**config.mk**
```make
export PLATFORM = ihp-sg13g2
export DESIGN_NAME = seq_pattern_detector
export DESIGN_NICKNAME = d
export VERILOG_FILES = /design/src/rtl/seq_det_pkg.sv /design/src/rtl/sat_counter.sv /design/src/rtl/seq_pattern_detector.sv
export SDC_FILE = /design/constraint.sdc
export NUM_CORES = 1
export LEC_CHECK = 0
export ABC_AREA = 1
export BUFFER_PORTS_ARGS = -buffer_cell sg13g2_buf_2
export CAP_MARGIN = 15
export CORE_MARGIN = 25
export CORE_UTILIZATION = 30
export CTS_CLUSTER_DIAMETER = 150
export DETAILED_ROUTE_END_ITERATION = 8
export PLACE_DENSITY = 0.52
export SLEW_MARGIN = 40
export SYNTH_ARGS = -nofsm -noshare
export SYNTH_HDL_FRONTEND = slang
export SYNTH_SLANG_ARGS = --single-unit
```
**constraint.sdc**
```tcl
create_clock -name clk -period 2.95 [get_ports clk]
set_input_delay 0.7375 -clock clk [delete_from_list [all_inputs] [get_ports clk]]
set_output_delay 0.7375 -clock clk [all_outputs]
set_load 0.01 [all_outputs]
```
**src/rtl/seq_det_pkg.sv**
```systemverilog
// Shared constants and helpers for the serial pattern detector.
package seq_det_pkg;

    // Overlap mode selectors for the detector's OVERLAP parameter
    localparam bit OVL_ON  = 1'b1;
    localparam bit OVL_OFF = 1'b0;

    // Default pattern geometry: four bits, first-received bit in the MSB
    localparam int                   PAT_W_DEF   = 4;
    localparam logic [PAT_W_DEF-1:0] PATTERN_DEF = 4'b1011;

    // Increment that sticks at max_value instead of wrapping
    function automatic logic [31:0] sat_inc(input logic [31:0] value,
                                            input logic [31:0] max_value);
        return (value >= max_value) ? value : value + 32'd1;
    endfunction

endpackage

```
**src/rtl/sat_counter.sv**
```systemverilog
// Saturating up-counter with synchronous clear; stops at all-ones.
module sat_counter
    import seq_det_pkg::*;
#(
    parameter int CNT_W = 8
) (
    input  logic             clk,
    input  logic             reset_n,
    input  logic             clr,
    input  logic             inc,
    output logic [CNT_W-1:0] cnt
);

    localparam logic [31:0] MAX_CNT = 32'({CNT_W{1'b1}});

    // Clear wins over increment; increment saturates at the all-ones value
    always_ff @(posedge clk or negedge reset_n) begin
        if (!reset_n) begin
            cnt <= '0;
        end else if (clr) begin
            cnt <= '0;
        end else if (inc) begin
            cnt <= CNT_W'(sat_inc(32'(cnt), MAX_CNT));
        end
    end

endmodule

```
**src/rtl/seq_pattern_detector.sv**
```systemverilog
// Moore serial bit-pattern detector with a loadable pattern, optional
// overlap, an input qualifier and a saturating match counter.
module seq_pattern_detector
    import seq_det_pkg::*;
#(
    parameter int               PAT_W   = PAT_W_DEF,
    parameter logic [PAT_W-1:0] PATTERN = PATTERN_DEF,
    parameter bit               OVERLAP = OVL_ON,
    parameter int               CNT_W   = 8
) (
    input  logic             clk,
    input  logic             reset_n,
    input  logic             en,
    input  logic             x_in,
    input  logic             clear,
    input  logic             pat_load,
    input  logic [PAT_W-1:0] pat_in,
    output logic             out,
    output logic [CNT_W-1:0] match_count,
    output logic [PAT_W-1:0] pattern
);

    localparam int              FILL_W   = $clog2(PAT_W + 1);
    localparam logic [FILL_W-1:0] FILL_FULL = FILL_W'(PAT_W);

    logic [PAT_W-1:0]  history;
    logic [FILL_W-1:0] fill;

    logic [PAT_W-1:0]  history_shift;
    logic [FILL_W-1:0] fill_shift;
    logic              hit;
    logic              count_inc;

    logic [PAT_W-1:0]  history_next;
    logic [FILL_W-1:0] fill_next;
    logic              out_next;
    logic [PAT_W-1:0]  pattern_next;

    // Candidate state after absorbing x_in; a hit needs a completely filled history
    always_comb begin
        history_shift = {history[PAT_W-2:0], x_in};
        fill_shift    = (fill == FILL_FULL) ? fill : fill + 1'b1;
        hit           = (fill_shift == FILL_FULL) && (history_shift == pattern);
    end

    // Next-state selection with priority clear > pat_load > en
    always_comb begin
        history_next = history;
        fill_next    = fill;
        out_next     = 1'b0;
        pattern_next = pattern;
        count_inc    = 1'b0;
        if (clear) begin
            history_next = '0;
            fill_next    = '0;
        end else if (pat_load) begin
            pattern_next = pat_in;
            history_next = '0;
            fill_next    = '0;
        end else if (en) begin
            out_next  = hit;
            count_inc = hit;
            if (hit && (OVERLAP == OVL_OFF)) begin
                history_next = '0;
                fill_next    = '0;
            end else begin
                history_next = history_shift;
                fill_next    = fill_shift;
            end
        end
    end

    // State and registered match pulse
    always_ff @(posedge clk or negedge reset_n) begin
        if (!reset_n) begin
            history <= '0;
            fill    <= '0;
            out     <= 1'b0;
            pattern <= PATTERN;
        end else begin
            history <= history_next;
            fill    <= fill_next;
            out     <= out_next;
            pattern <= pattern_next;
        end
    end

    sat_counter #(
        .CNT_W(CNT_W)
    ) u_match_cnt (
        .clk    (clk),
        .reset_n(reset_n),
        .clr    (clear),
        .inc    (count_inc),
        .cnt    (match_count)
    );

endmodule
```
Word-level counts from Yosys, hierarchy flattened
Index checks and enable logic that the tools add are counted.
{"block": "classes", "n_addsub": 2, "multipliers": 0, "div": 0, "n_lt_le_gt_ge": 1, "n_eq_ne": 4, "n_shift": 0, "muxes": 13, "n_bitwise": 1, "reduce_logical": 5}
{"op": "8-bit two-way mux", "count": 3}
{"op": "3-bit two-way mux", "count": 7}
{"op": "8-bit by 1-bit adder with 8-bit output, second input constant", "count": 1}
{"op": "8-bit >= comparator, second input constant", "count": 1}
{"op": "3-bit == test, second input constant", "count": 2}
{"op": "4-bit == test", "count": 1}
{"op": "2-bit AND reduction", "count": 2}
{"op": "3-bit by 1-bit adder with 3-bit output, second input constant", "count": 1}
{"op": "1-bit two-way mux", "count": 3}
{"op": "3-bit nonzero test", "count": 1}
{"op": "2-bit != test, second input constant", "count": 1}
{"op": "2-bit nonzero test", "count": 1}
{"op": "1-bit logical AND", "count": 1}
{"op": "1-bit NOT", "count": 1}
{"block": "totals", "reg_bits": 19, "latchBits": 0, "ram_bits": 0, "rom_bits": 0, "in_bits": 10, "output_inout_bits": 13, "wordCells": 31, "n_memories": 0}

Depth between registers and ports, before layout
Gate-level depths: netlist (run 1).
{"block": "depth", "depth_word": 9, "depth_mapped": 10, "mapped_depth_nobuf": 10}

Modules after synthesis
Synthesis (run 1) repeated with hierarchy kept, for this count alone.
{"block": "hier_totals", "hier_cells": 116, "area_unflattened_um2": 1765.4}
{"module": "seq_pattern_detector", "instances": 1, "cells_each": 56, "area_each_um2": 958.0, "seq_area_each_um2": 538.9}
{"module": "sat_counter", "instances": 1, "cells_each": 60, "area_each_um2": 807.4, "seq_area_each_um2": 391.9}

Least setup slack after synthesis (run 1)
Ideal clock, no wire load.
{"block": "synth_path", "path_type": "input to register", "startpoint": "in en", "endpoint": "reg u_match_cnt.cnt[0]", "arrival_ns": 1.377, "required_time_ns": 2.832, "setup_slack_ns": 1.455, "path_stages": 10, "cell_sequence": "inv_1 nor2_1 nand2_1 nor2_1 nand3_1 nor2b_1 nand2_2 nand2_2 nand2_1 nand2_1"}
{"block": "synth_via", "elab_chain_len": 5}
{"item": "from (decl)", "line": "seq_pattern_detector.sv:13", "text": "input logic en,"}
{"item": "1-bit two-way mux", "line": "seq_pattern_detector.sv:60", "text": "end else if (en) begin"}
{"item": "1-bit two-way mux", "line": "seq_pattern_detector.sv:56", "text": "end else if (pat_load) begin"}
{"item": "1-bit two-way mux", "line": "seq_pattern_detector.sv:53", "text": "if (clear) begin"}
{"item": "2-bit nonzero test (no line)"}
{"item": "2-bit AND reduction (no line)"}
{"item": "to (signal assigned)", "line": "sat_counter.sv:23", "text": "cnt <= CNT_W'(sat_inc(32'(cnt), MAX_CNT));"}
{"item": "to (decl)", "line": "sat_counter.sv:11", "text": "output logic [CNT_W-1:0] cnt"}
No other way between the ends.
A chain may end at the register's enable or synchronous reset.

Final worst setup path (run 1)
{"block": "layout_path", "startpoint": "in en", "endpoint": "reg u_match_cnt.cnt[5]"}
Same word-level chain as after synthesis.

==> summary by stage, run 1 <==
Outcome
The run finished with clean final reports.

GRT
The via count of the first global-routing pass is 894. Entering global routing, the biggest net connects 9 pins. The number of antenna violations at the first check in global routing is 0. The global-route wire length before repair is 5.31 mm.

The final global-route overflow total is 0. The overall track demand over capacity in global routing is 3.07%.

Die
23 I/O pins were placed. For this configuration, the core starts out at a cell density of 31.1%. The floorplan row count is 20. The area enclosed by the die boundary is 0.0163 mm². The area of the core region is 0.00581 mm². From left edge to right edge, the die measures 128 µm.

The height of the die is 128 µm. The number of tapcells is 0.

Routing
The Metal4 wire length is 53 µm. The DRC violation count after routing is 0. Dividing the detail-routed via count by the number of cells gives 5.54. After detailed routing, no signal wire sits above Metal4.

The iteration count of the initial detailed-routing pass is 3. The final wirelength is 3.34 mm. The routed layout has 865 vias.

In the final routing, the length of wire on Metal2 measures 1.58 mm. The detailed-routed wire length on Metal3 is 1.71 mm. The DRC marker count from the first detailed-route iteration is 45. The average routed wire per standard cell is 21.4 µm. In this run the remaining antenna-violating nets after routing total 0.

Timing
Between clock sinks in the finished design, the worst skew comes to 2.98 ps. Dividing the final minimum period by the clock period gives 51.0%. In this run the tightest slew margin relative to its limit is 85.7%. The number of hold-slack violations in the final timing report is 0. At the pin with the least slew margin, the transition time is 358 ps. Setup violations remaining at the end of the flow were counted as 0.

The max-fanout violation count was 0. Setup repair after global routing left no endpoint under its margin. The total count of max-transition violations in the final report is 0. The worst path in the final design needs a cycle of 1500 ps, including I/O delays and setup.

Adding up every negative setup slack in the final design gives 0 ps. Static timing analysis puts the maximum clock frequency at 665 MHz. Final hold analysis gives a worst-case slack of 305 ps.

Critical path
The largest fanout on the critical path is 8. The worst setup path is launched from an input port. The worst setup path is of the in2reg kind.

The endpoint kind of the worst setup timing path is a register. The cell type with the highest occurrence count on the critical path is sg13g2_nand2_1. The number of buffers and inverters on the critical path is 2.

The endpoint required time on the critical path is 3020 ps. Setup slack on the worst reg-to-reg path comes out at 1770 ps. The critical path goes through buf_2 -> inv_1 -> nor2_1 -> nand2_1 -> nor2_1 -> nand3_1 -> nor2b_1 -> nand2_2 -> nand2_2 -> nand2_1 -> nand2_1.

Data on the critical path arrives at its endpoint at 1570 ps. The highest cell delay on the worst timing path is 150 ps. The worst-path cell with the longest stage delay is sg13g2_nand2_2.

The cell class contributing the biggest share of worst-path delay is simple AND/OR/NAND/NOR gates.

Logic synthesis
Counting distinct cell types in the post-synthesis netlist gives 19. The proportion of synthesized area in mux cells is 1.01%. The synthesized netlist devotes 5.53% of its cell area to compound gates. Summing the sequential cell areas from Yosys gives 51.6% of the chip area. The synthesized netlist devotes 2.41% of its cell area to XOR and XNOR gates. The synthesized netlist net count is 137. The cell count after synthesis is 127. Counting flops and latches in the post-synthesis netlist gives 19. After Yosys synthesis, and, or, nand and nor cells account for 32.9% of the synthesized area. Summing every instance area after synthesis gives 0.00180 mm². The mean instance size in the synthesized netlist is 14.2 µm².

The main combinational cell family by area after synthesis is simple AND/OR/NAND/NOR gates. The number of warnings issued by yosys is 1.

Power
The power density of the placed cells is 256 mW/mm². The highest ir drop seen on vdd is 2.38 mV. After layout, the design draws a total of 0.533 mW.

The total leakage power is 238 nW.

CTS
The number of setup buffers added after CTS is 0. After clock tree synthesis, the clock-pin slew on the worst setup and hold paths is 40 ps. For this design, the CTS-stage hold fixing added 0 buffers. The maximum root-to-sink buffer count is 2. The H-tree was split into 2 levels. The clock tree from TritonCTS is built. The tree is rooted in a sg13g2_buf_4. The clock reaches the later pin of the worst-skew pair after 190 ps. The number of gates resized after CTS is 0. The number of buffers added by the clock tree synthesis step is 5. Clock tree synthesis found a total of 19 sinks.

Finish
The final layout contains 167 nets. The post-route netlist has 19.2% of its cells at a drive strength greater than 1. The count of fill cells added during filler insertion is 388. Once layout is done, the placed cells without fillers occupy 0.00208 mm².

0 antenna diodes ended up in the layout. The area growth from synthesis to layout is 15.6%.

Place
The final weighted congestion in routability-driven placement is 0.496. The total cell area at the placement stage is 0.00201 mm². The number of buffer cells added on primary ports is 22.

The placed wire-length estimate after detailed placement is 2.68 mm.

Hold path
The worst hold path belongs to the class reg2reg.

Job
The number of max-cap violations is 0.
[worst paths after layout]
| kind | from | to | depth (start not counted) |
|---|---|---|---|
| min in group asynchronous | reset_n | pattern[1] | 1 |
| max reg2reg | u_match_cnt.cnt[0] | u_match_cnt.cnt[6] | 7 |
| min | u_match_cnt.cnt[7] | u_match_cnt.cnt[7] | 2 |
| max in group asynchronous | reset_n | u_match_cnt.cnt[6] | 2 |
| max | en | u_match_cnt.cnt[5] | 11 |
| min reg2reg | u_match_cnt.cnt[7] | u_match_cnt.cnt[7] | 2 |
[per-layer routing]
metal,up-vias,global-route usage (%)
Metal5,-,0
Metal4,0,0
Metal3,10,5.47
Metal2,378,6.95
Metal1,477,-
[flip-flops by register name, summed over array words and instances (netlist names)]
register and count:
fill 3, history 3, out 1, u_match_cnt.cnt 8
pattern 4
[through the flow]
| stage | cells | setup WS [ps] | utilization, % |
|---|---|---|---|
| 4_1_cts | 156 | 1450 | 35.9 |
| 6_report | 156 | 1450 | 35.9 |
| 5_1_grt | 156 | 1270 | 35.9 |
| 3_3_place_gp | 150 | 1300 | 34.6 |
| 3_5_place_dp | 150 | 1250 | 34.6 |
| 2_1_floorplan | 127 | 1460 | - |
[worst register-to-register path: cells and delay by family (launching register included)]
family	cells	stage delay, ps
AND/OR/NAND/NOR	7	810
flip-flops	1	240
[layout make-up]
| type | instances | area [µm²] | area share (%) |
|---|---|---|---|
| Inverter | 17 | 92.5 | 4.44 |
| Clock inverter | 1 | 5.44 | 0.261 |
| Sequential cell | 19 | 931 | 44.6 |
| Multi-Input combinational cell | 88 | 755 | 36.2 |
| Timing Repair Buffer | 26 | 229 | 11.0 |
| Clock buffer | 5 | 72.6 | 3.48 |
[synthesized netlist by cell type]
master            n  area [µm²]
sg13g2_nand3_1    9        81.6
sg13g2_xnor2_1    1        14.5
sg13g2_buf_2      2        18.1
sg13g2_a21oi_1    2        18.1
sg13g2_nor2_1    11        79.8
sg13g2_and2_1     1        9.07
sg13g2_xor2_1     2        29.0
sg13g2_nand2_2    2        21.8
sg13g2_mux2_1     1        18.1
sg13g2_nand2_1   36         261
sg13g2_nand4_1    1        10.9
sg13g2_nand3b_1   1        12.7
sg13g2_dfrbpq_1  19         931
sg13g2_inv_1     17        92.5
sg13g2_o21ai_1    9        81.6
sg13g2_nor3_1     8        72.6
sg13g2_buf_1      1        7.26
sg13g2_nor2b_1    3        27.2
sg13g2_nor3_2     1        16.3
[cell usage in the layout, fill, tap and decap left out, drive strengths merged]
cell type and instances:
a21oi 2, inv 18, nor2b 3, mux2 1
buf 31, nand4 1, nand3 9, xor2 2
o21ai 9, dfrbpq 19, nor3 9, and2 1
xnor2 1, nand3b 1, nor2 11, nand2 38
[logic make-up after synthesis]
kind of cell / after synthesis
AOI/OAI and AO/OA: 11
xor gates and xnor gates: 3
buffers and inverters: 20
DFF: 19
muxes: 1
and+or+nand+nor: 73
[report_power, final]
group / total [mW] / internal (mW) / switching (mW)
Sequential: 0.371 / 0.363 / 0.00797
Combinational: 0.0439 / 0.0191 / 0.0247
Clock: 0.118 / 0.0632 / 0.0548
Total: 0.533 / 0.445 / 0.0875
No activity file was read; power rests on OpenSTA's default activity.
==> inputs of run 2 (changes only) <==
Clock period 2.95 ns to 1.5 ns, I/O delays scaled along.
==> run 2 against run 1 <==
Utilization unchanged. Routed wire length up 1.5%. Cell count unchanged. Worst hold slack better by 3.1 ps. Die area unchanged. Critical path type is now reg2reg.
==> summary by stage, run 2 (synthesis gave the netlist of run 1 again) <==
Die
The number of tapcells is 0 (unchanged). The I/O pin count came to 23 (unchanged). The floorplan row count was 20 (unchanged). The width of the die is 128 µm (unchanged).

The area of the core region is 0.00581 mm² (unchanged). The initial cell density of the core was 31.1% (unchanged). The area enclosed by the die boundary came to 0.0163 mm² (unchanged).

The height of the die is 128 µm (unchanged).

Critical path
The arrival time at the worst endpoint is 1240 ps (-330 ps). Walking the worst path, the cells encountered are nand3_1 -> nor3_2 -> nand4_1 -> nand2_2 -> nand2_2 -> nand2_1 -> nand2_1. In this run the worst setup path begins at u_match_cnt.cnt[0]. The startpoint-to-endpoint class of the critical path is reg2reg.

The cell class contributing the biggest share of worst-path delay is simple AND/OR/NAND/NOR gates. The largest fanout on the critical path is 8 (unchanged). The number of cells on the critical path is 7 (-4). In this run the critical register-to-register path is launched from u_match_cnt.cnt[0]. The setup slack of the worst register-to-register path is 320 ps (-1450 ps). The type of element launching the critical path is a register. The critical path buffer and inverter count is 0 (-2). STA classifies the critical path endpoint as a register. The slowest stage of the critical path is the sg13g2_dfrbpq_1 cell. The endpoint required time on the critical path is 1560 ps (-1460 ps). The number of cells traversed by the worst register-to-register path is 7 (unchanged).

The capture point of the worst path is u_match_cnt.cnt[3]. The highest cell delay on the worst timing path is 240 ps (+90 ps). The critical register-to-register path endpoint is u_match_cnt.cnt[3].

Place
The final weighted congestion in routability-driven placement is 0.502 (+1.3%). The cell count after placement came to 150 (unchanged). The number of buffer cells added on primary ports is 22 (unchanged). The placed wire-length estimate after detailed placement is 2.70 mm (+0.72%).

Timing
The max-slew headroom at the worst pin was 86.0% (+0.27 points). Subtracting the final worst setup slack from the clock period gives 1180 ps. Timing would allow up to 849 MHz.

The setup skew after layout is 2.06 ps (-0.921 ps). Of the available clock period, the critical path in the final layout requires 78.5%. Setup repair after global routing left no endpoint under its margin. The total count of max-transition violations in the final report is 0 (unchanged). The setup-violating endpoint count in the final report came to 0 (unchanged). The number of hold-slack violations in the final timing report came to 0 (unchanged).

The max-fanout violation count was 0 (unchanged). The transition time at the pin with the least slew margin is 351 ps (-6.74 ps). The setup total negative slack is 0 ps (unchanged).

CTS
The maximum root-to-sink buffer count was 2 (unchanged). The CTS H-tree depth is 2 (unchanged). The cell sitting at the root of the clock tree is a sg13g2_buf_4. The number of buffers added by the clock tree synthesis step is 5 (unchanged).

The clock tree from TritonCTS is built. The clock net sink count is 19 (unchanged). The number of hold buffers added after cts is 0 (unchanged). The clock latency on the worst-skew pair is 180 ps (about the same). The number of gates resized after CTS was 0 (unchanged). The number of setup buffers added after CTS is 0 (unchanged). The clock edge transition at the registers on the reported setup and hold paths is 40 ps (about the same).

Routing
The Metal4 wire length is 21 µm (-60%). The final wirelength came to 3.39 mm (+1.5%). The detailed-routed wire length on Metal3 was 1.73 mm (+1.2%). The DRC marker count from the first detailed-route iteration came to 37 (-18%). The overall via count from detail_route is 845 (-2.3%).

The average vias per placed instance is 5.42 (-2.3%). The DRC violation count after routing is 0 (unchanged). The residual antenna-violating net count after detailed routing is 0 (unchanged). The iteration count of the initial detailed-routing pass came to 3 (unchanged). The wire length on Metal2 is 1.64 mm (+3.9%). The average routed wire per standard cell is 21.7 µm (+1.5%).

Power
The highest ir drop seen on vdd is 9.14 mV (+280%). The power density of the placed cells is 505 mW/mm² (+97%). The total leakage power came to 236 nW (-1.0%). The power consumption came to 1.05 mW (+97%).

GRT
The via count of the first global-routing pass is 925 (+3.5%). The final global-route overflow total is 0 (unchanged). The global-route wire length before repair is 5.42 mm (+2.0%). The pin count of the biggest net entering global routing is 9 (unchanged). The overall track demand over capacity in global routing is 3.13% (+0.057 points). The number of antenna violations at the first check in global routing is 0 (unchanged).

Finish
The area growth from synthesis to layout is 15.6% (unchanged). The final layout net count is 167 (unchanged). The combined area of the multi-input logic cells is 755 µm² (unchanged). The library cell used most frequently in the layout, excluding fill and tap cells, is sg13g2_nand2_1. The flip-flop count of the largest register, all copies and words added is 8 (unchanged). The count of fill cells added during filler insertion is 398 (+2.6%).

The largest registers in the layout are u_match_cnt.cnt (8), pattern (4). The final standard cell count with taps included and fillers excluded came to 156 (unchanged). The number of antenna cells inserted is 0 (unchanged). The share of post-route cells with drive strength above 1 was 19.2% (unchanged). In the layout the commonest cells are sg13g2_nand2_1 (36), sg13g2_buf_2 (22), sg13g2_dfrbpq_1 (19), sg13g2_inv_1 (18), sg13g2_nor2_1 (11). The area of all sequential standard cells came to 931 µm² (unchanged). The final standard cell utilization of the core is 35.9% (unchanged). The register containing the most flip-flops in the final layout is u_match_cnt.cnt.

Outcome
The flow ran to the end, and the final reports show no timing, DRC or antenna violations.

Hold path
The classification of the worst-slack hold path is reg2reg.

Job
The number of max-cap violations came to 0 (unchanged).
run 2: cell counts in the layout (fill, tap and decap cells not counted):
Identical to the previous run, type by type.
run 2: worst min-delay path by stage:
stage / startpoint / end / depth (start not counted)
floorplan: pattern[0] / pattern[0] / 2
global placement: history[0] / history[1] / 2
detailed placement: history[0] / history[1] / 2
CTS: history[0] / history[1] / 2
global route: pat_in[0] / pattern[0] / 2
finish: history[0] / history[1] / 2
run 2: report_power, final:
group | internal [mW] | total (mW) | switching, mW
combinational | 0.0376 | 0.0872 | 0.0495
clock | 0.124 | 0.236 | 0.111
sequential | 0.714 | 0.729 | 0.0155
total | 0.876 | 1.05 | 0.176
run 2: cell type report:
| cell class | instances | area share [%] |
|---|---|---|
| clock buffer | 5 | 3.48 |
| clock inverter | 1 | 0.261 |
| inverter | 17 | 4.44 |
| multi-input combinational | 88 | 36.2 |
| sequential | 19 | 44.6 |
| timing repair buffer | 26 | 11.0 |
run 2: through the flow:
stage          worst slack, ps  hold slack [ps]  area (µm²)
6_report                   322              308        2080
5_1_grt                    160              315        2080
4_1_cts                    314              307        2080
3_5_place_dp               165              296        2010
3_3_place_gp               203              287        2010
2_1_floorplan              368              278        1800
run 2: per-layer routing:
metal	share of wire, %	track usage (%)
Metal2	48	6.78
Metal3	51	5.80
Metal4	0.62	0
Metal5	0	0
run 2: worst reg2reg max path: cells and delay by family, from the launching register on:
| kind | cells | stage delay (ps) |
|---|---|---|
| DFF | 1 | 240 |
| and+or+nand+nor | 7 | 830 |
==> inputs of run 3 (changes only) <==
Clock period 1.5 ns to 1.1 ns, I/O delays scaled along.
==> run 3 against run 2 <==
Register-to-register slack lost 240 ps. Final area grew 5.9%. Power grew 38%. Utilization grew 2.1 points. Critical path depth grew 3. First-iteration DRC count grew 92%. Clock skew grew 3.6 ps. Sequential power grew 36%. Worst hold slack lost 90 ps. Sequential share of layout area shrank 2.4 points. Routed wire length grew 8.6%. Largest cell class unchanged. Largest power group unchanged.
==> summary by stage, run 3 (synthesis gave the netlist of run 1 again) <==
Outcome
The run finished with clean final reports.

Finish
The top cell types in the final layout, fill and taps aside, are sg13g2_nand2_1 (36), sg13g2_buf_2 (25), sg13g2_inv_1 (18), sg13g2_dfrbpq_1 (18), sg13g2_buf_1 (14). The count of fill cells added during filler insertion is 386 (-3.0%). Compared with the post-synthesis result, the final layout area differs by 22.4%. More flip-flops sit in one register than any other, and that register is u_match_cnt.cnt. The share of post-route cells with drive strength above 1 is 21.2% (+1.9 points). The area of all placed cells without fillers is 0.00221 mm² (+5.9%).

The flip-flop count of the largest register, all copies and words added is 8 (unchanged). The largest registers in the layout are u_match_cnt.cnt (8), pattern (4). The combined area of the multi-input logic cells is 762 µm² (+0.96%). The library cell used most frequently in the layout, excluding fill and tap cells, is sg13g2_nand2_1. The number of antenna cells inserted was 0 (unchanged). The final layout net count is 181 (+8.4%). The area of all sequential standard cells is 933 µm² (+0.19%).

The final standard cell utilization of the core was 38.0% (+2.1 points). The final standard cell count with taps included and fillers excluded is 170 (+9.0%).

CTS
The CTS H-tree depth was 2 (unchanged). The clock net sink count is 19 (unchanged). The number of buffers added by the clock tree synthesis step is 5 (unchanged). The maximum root-to-sink buffer count is 2 (unchanged). The clock edge transition at the registers on the reported setup and hold paths was 40 ps (about the same). The cell sitting at the root of the clock tree is a sg13g2_buf_4. The number of hold buffers added after cts was 0 (unchanged). The clock tree from TritonCTS is built. The clock latency on the worst-skew pair is 190 ps (about the same).

Routing
The final wirelength is 3.68 mm (+8.6%). The average vias per placed instance came to 5.31 (-1.9%). The DRC violation count after routing is 0 (unchanged).

The average routed wire per standard cell was 21.7 µm (-0.39%). The overall via count from detail_route is 903 (+6.9%). The iteration count of the initial detailed-routing pass came to 4 (+1). The residual antenna-violating net count after detailed routing is 0 (unchanged). The DRC marker count from the first detailed-route iteration is 71 (+92%).

GRT
The final global-route overflow total came to 0 (unchanged). The Metal4 usage was 0% (unchanged). The via count of the first global-routing pass is 979 (+5.8%). The pin count of the biggest net entering global routing is 9 (unchanged).

The overall track demand over capacity in global routing is 3.35% (+0.23 points). The global-route wire length before repair is 5.81 mm (+7.2%). The routing usage on Metal2 came to 7.80% (+1.0 points). The Metal3 usage in global routing is 5.83% (+0.022 points). The number of antenna violations at the first check in global routing came to 0 (unchanged). The most congested layer reported by global routing is Metal2.

Critical path
The arrival time at the worst endpoint came to 1090 ps (-150 ps). The number of cells traversed by the worst register-to-register path is 10 (+3). Among cell families on the critical path, the largest total delay comes from simple AND/OR/NAND/NOR gates. The number of cells on the critical path is 10 (+3). The cell that appears most often on the critical path is sg13g2_nand2_1. The worst-path cell with the longest stage delay is sg13g2_dfrbpq_1. The critical path buffer and inverter count is 2 (+2). The endpoint kind of the worst setup timing path is a register. The critical register-to-register path endpoint is u_match_cnt.cnt[6]. The endpoint required time on the critical path is 1170 ps (-390 ps). The largest fanout on the critical path is 3 (-5). The setup slack of the worst register-to-register path came to 90 ps (-240 ps). Tracing the worst setup path back leads to its startpoint at pattern[1]. The signal on the critical path passes through inv_1 -> nand2_1 -> nand2_1 -> nor2b_1 -> nand3_1 -> nor2b_1 -> nand2_2 -> buf_1 -> nand3_1 -> nand2_1. The critical path is of the reg2reg type. The highest cell delay on the worst timing path is 210 ps (-30 ps). The startpoint identified for the worst register-to-register timing path is pattern[1]. STA classifies the critical path startpoint as a register.

Place
The total cell area at the placement stage is 0.00210 mm² (+4.9%). The cell count after placement was 162 (+8.0%). The worst slack at placement is -24.4 ps (-189 ps). The number of buffer cells added on primary ports is 22 (unchanged). The final weighted congestion in routability-driven placement was 0.502 (unchanged). The placed wire-length estimate after detailed placement is 2.84 mm (+5.2%).

Hold path
The origin of the worst min-delay path is pat_in[1]. The hold-critical path depth is 2 (unchanged). The tightest min-delay check is of the in2reg type. The worst-case hold path end point is pattern[1].

Timing
The setup skew after layout is 5.69 ps (+3.63 ps). The shortest period the worst path allows came to 1010 ps (-164 ps). The final worst-path setup slack was 85.8 ps (-236 ps).

The max-slew headroom at the worst pin is 89.7% (+3.7 points). The max-fanout violation count was 0 (unchanged). Setup repair after global routing could not meet its margin everywhere. The final critical-path share of the clock period is 92.2% (+14 points). The setup-violating endpoint count in the final report is 0 (unchanged).

The setup total negative slack is 0 ps (unchanged). The number of hold-slack violations in the final timing report is 0 (unchanged). The smallest hold slack is 218 ps (-89.7 ps). The transition time at the pin with the least slew margin is 258 ps (-92.8 ps). The maximum achievable frequency is 986 MHz (+16%). The total count of max-transition violations in the final report was 0 (unchanged).

Power
The power consumption was 1.45 mW (+38%). The highest ir drop seen on vdd is 15.6 mV (+71%). The power density of the placed cells was 658 mW/mm² (+30%). The total leakage power is 232 nW (-1.6%). The switching share of total power is 17.3% (+0.58 points). The portion of total power attributed to sequential cells came to 68.0% (-1.3 points). The combinational share of power is 9.2% (+0.9 points).

The cell-internal power is 1.20 mW (+37%). The part of the power in the clock network is 22.8% (+0.4 points). The switching power of the nets was 0.252 mW (+43%).

Job
The number of max-cap violations is 0 (unchanged).

Die
The height of the die is 128 µm (unchanged). The floorplan row count is 20 (unchanged). The I/O pin count is 23 (unchanged). The area enclosed by the die boundary is 0.0163 mm² (unchanged). The area of the core region is 0.00581 mm² (unchanged). The width of the die is 128 µm (unchanged).

The initial cell density of the core is 31.1% (unchanged). The number of tapcells was 0 (unchanged).
run 3: cell types whose count changed in the layout (fill, tap and decap cells not counted):
cell	change
sg13g2_buf_1	+10
sg13g2_buf_2	+3
sg13g2_buf_4	+1
sg13g2_dfrbpq_1	-1
sg13g2_dfrbpq_2	+1
sg13g2_nor3_1	-1
sg13g2_nor3_2	+1
run 3: what timing repair did:
action / in CTS / in global routing
setup buffers: 0 / 2
endpoints found under the setup margin: 0 / 2
gates resized for setup: 0 / 3
run 3: metal layers:
metal,wire length [µm],part of all wire (%),vias to the layer above
Metal5,0,0,-
Metal4,47,1.3,0
Metal3,1810,49,5
Metal2,1820,50,393
Metal1,-,-,505
run 3: area by class of cell:
type | instances | share of cell area, %
Clock buffer | 5 | 3.29
Sequential cell | 19 | 42.2
Inverter | 17 | 4.19
Timing Repair Buffer | 40 | 15.5
Multi-Input combinational cell | 88 | 34.5
Clock inverter | 1 | 0.247
run 3: worst register-to-register path: cells and delay by family, from the launching register on:
kind                   cells  stage delay, ps
buffers and inverters      2             150
DFF                        1             210
and+or+nand+nor            8             550
run 3: worst max path at each step:
stage	endpoint	slack [ps]
2_1_floorplan	u_match_cnt.cnt[0]	70
4_1_cts	u_match_cnt.cnt[6]	70
5_1_grt	u_match_cnt.cnt[6]	-30
3_3_place_gp	u_match_cnt.cnt[6]	-2
3_5_place_dp	u_match_cnt.cnt[6]	-20
6_report	u_match_cnt.cnt[6]	90
run 3: power groups by stage:
stage | combinational, mW | sequential [mW] | clock [mW]
2_1_floorplan | 0.0597 | 1.00 | 0
3_3_place_gp | 0.134 | 0.998 | 0
3_5_place_dp | 0.136 | 0.999 | 0
4_1_cts | 0.137 | 0.988 | 0.346
5_1_grt | 0.152 | 0.991 | 0.382
6_report | 0.133 | 0.989 | 0.331
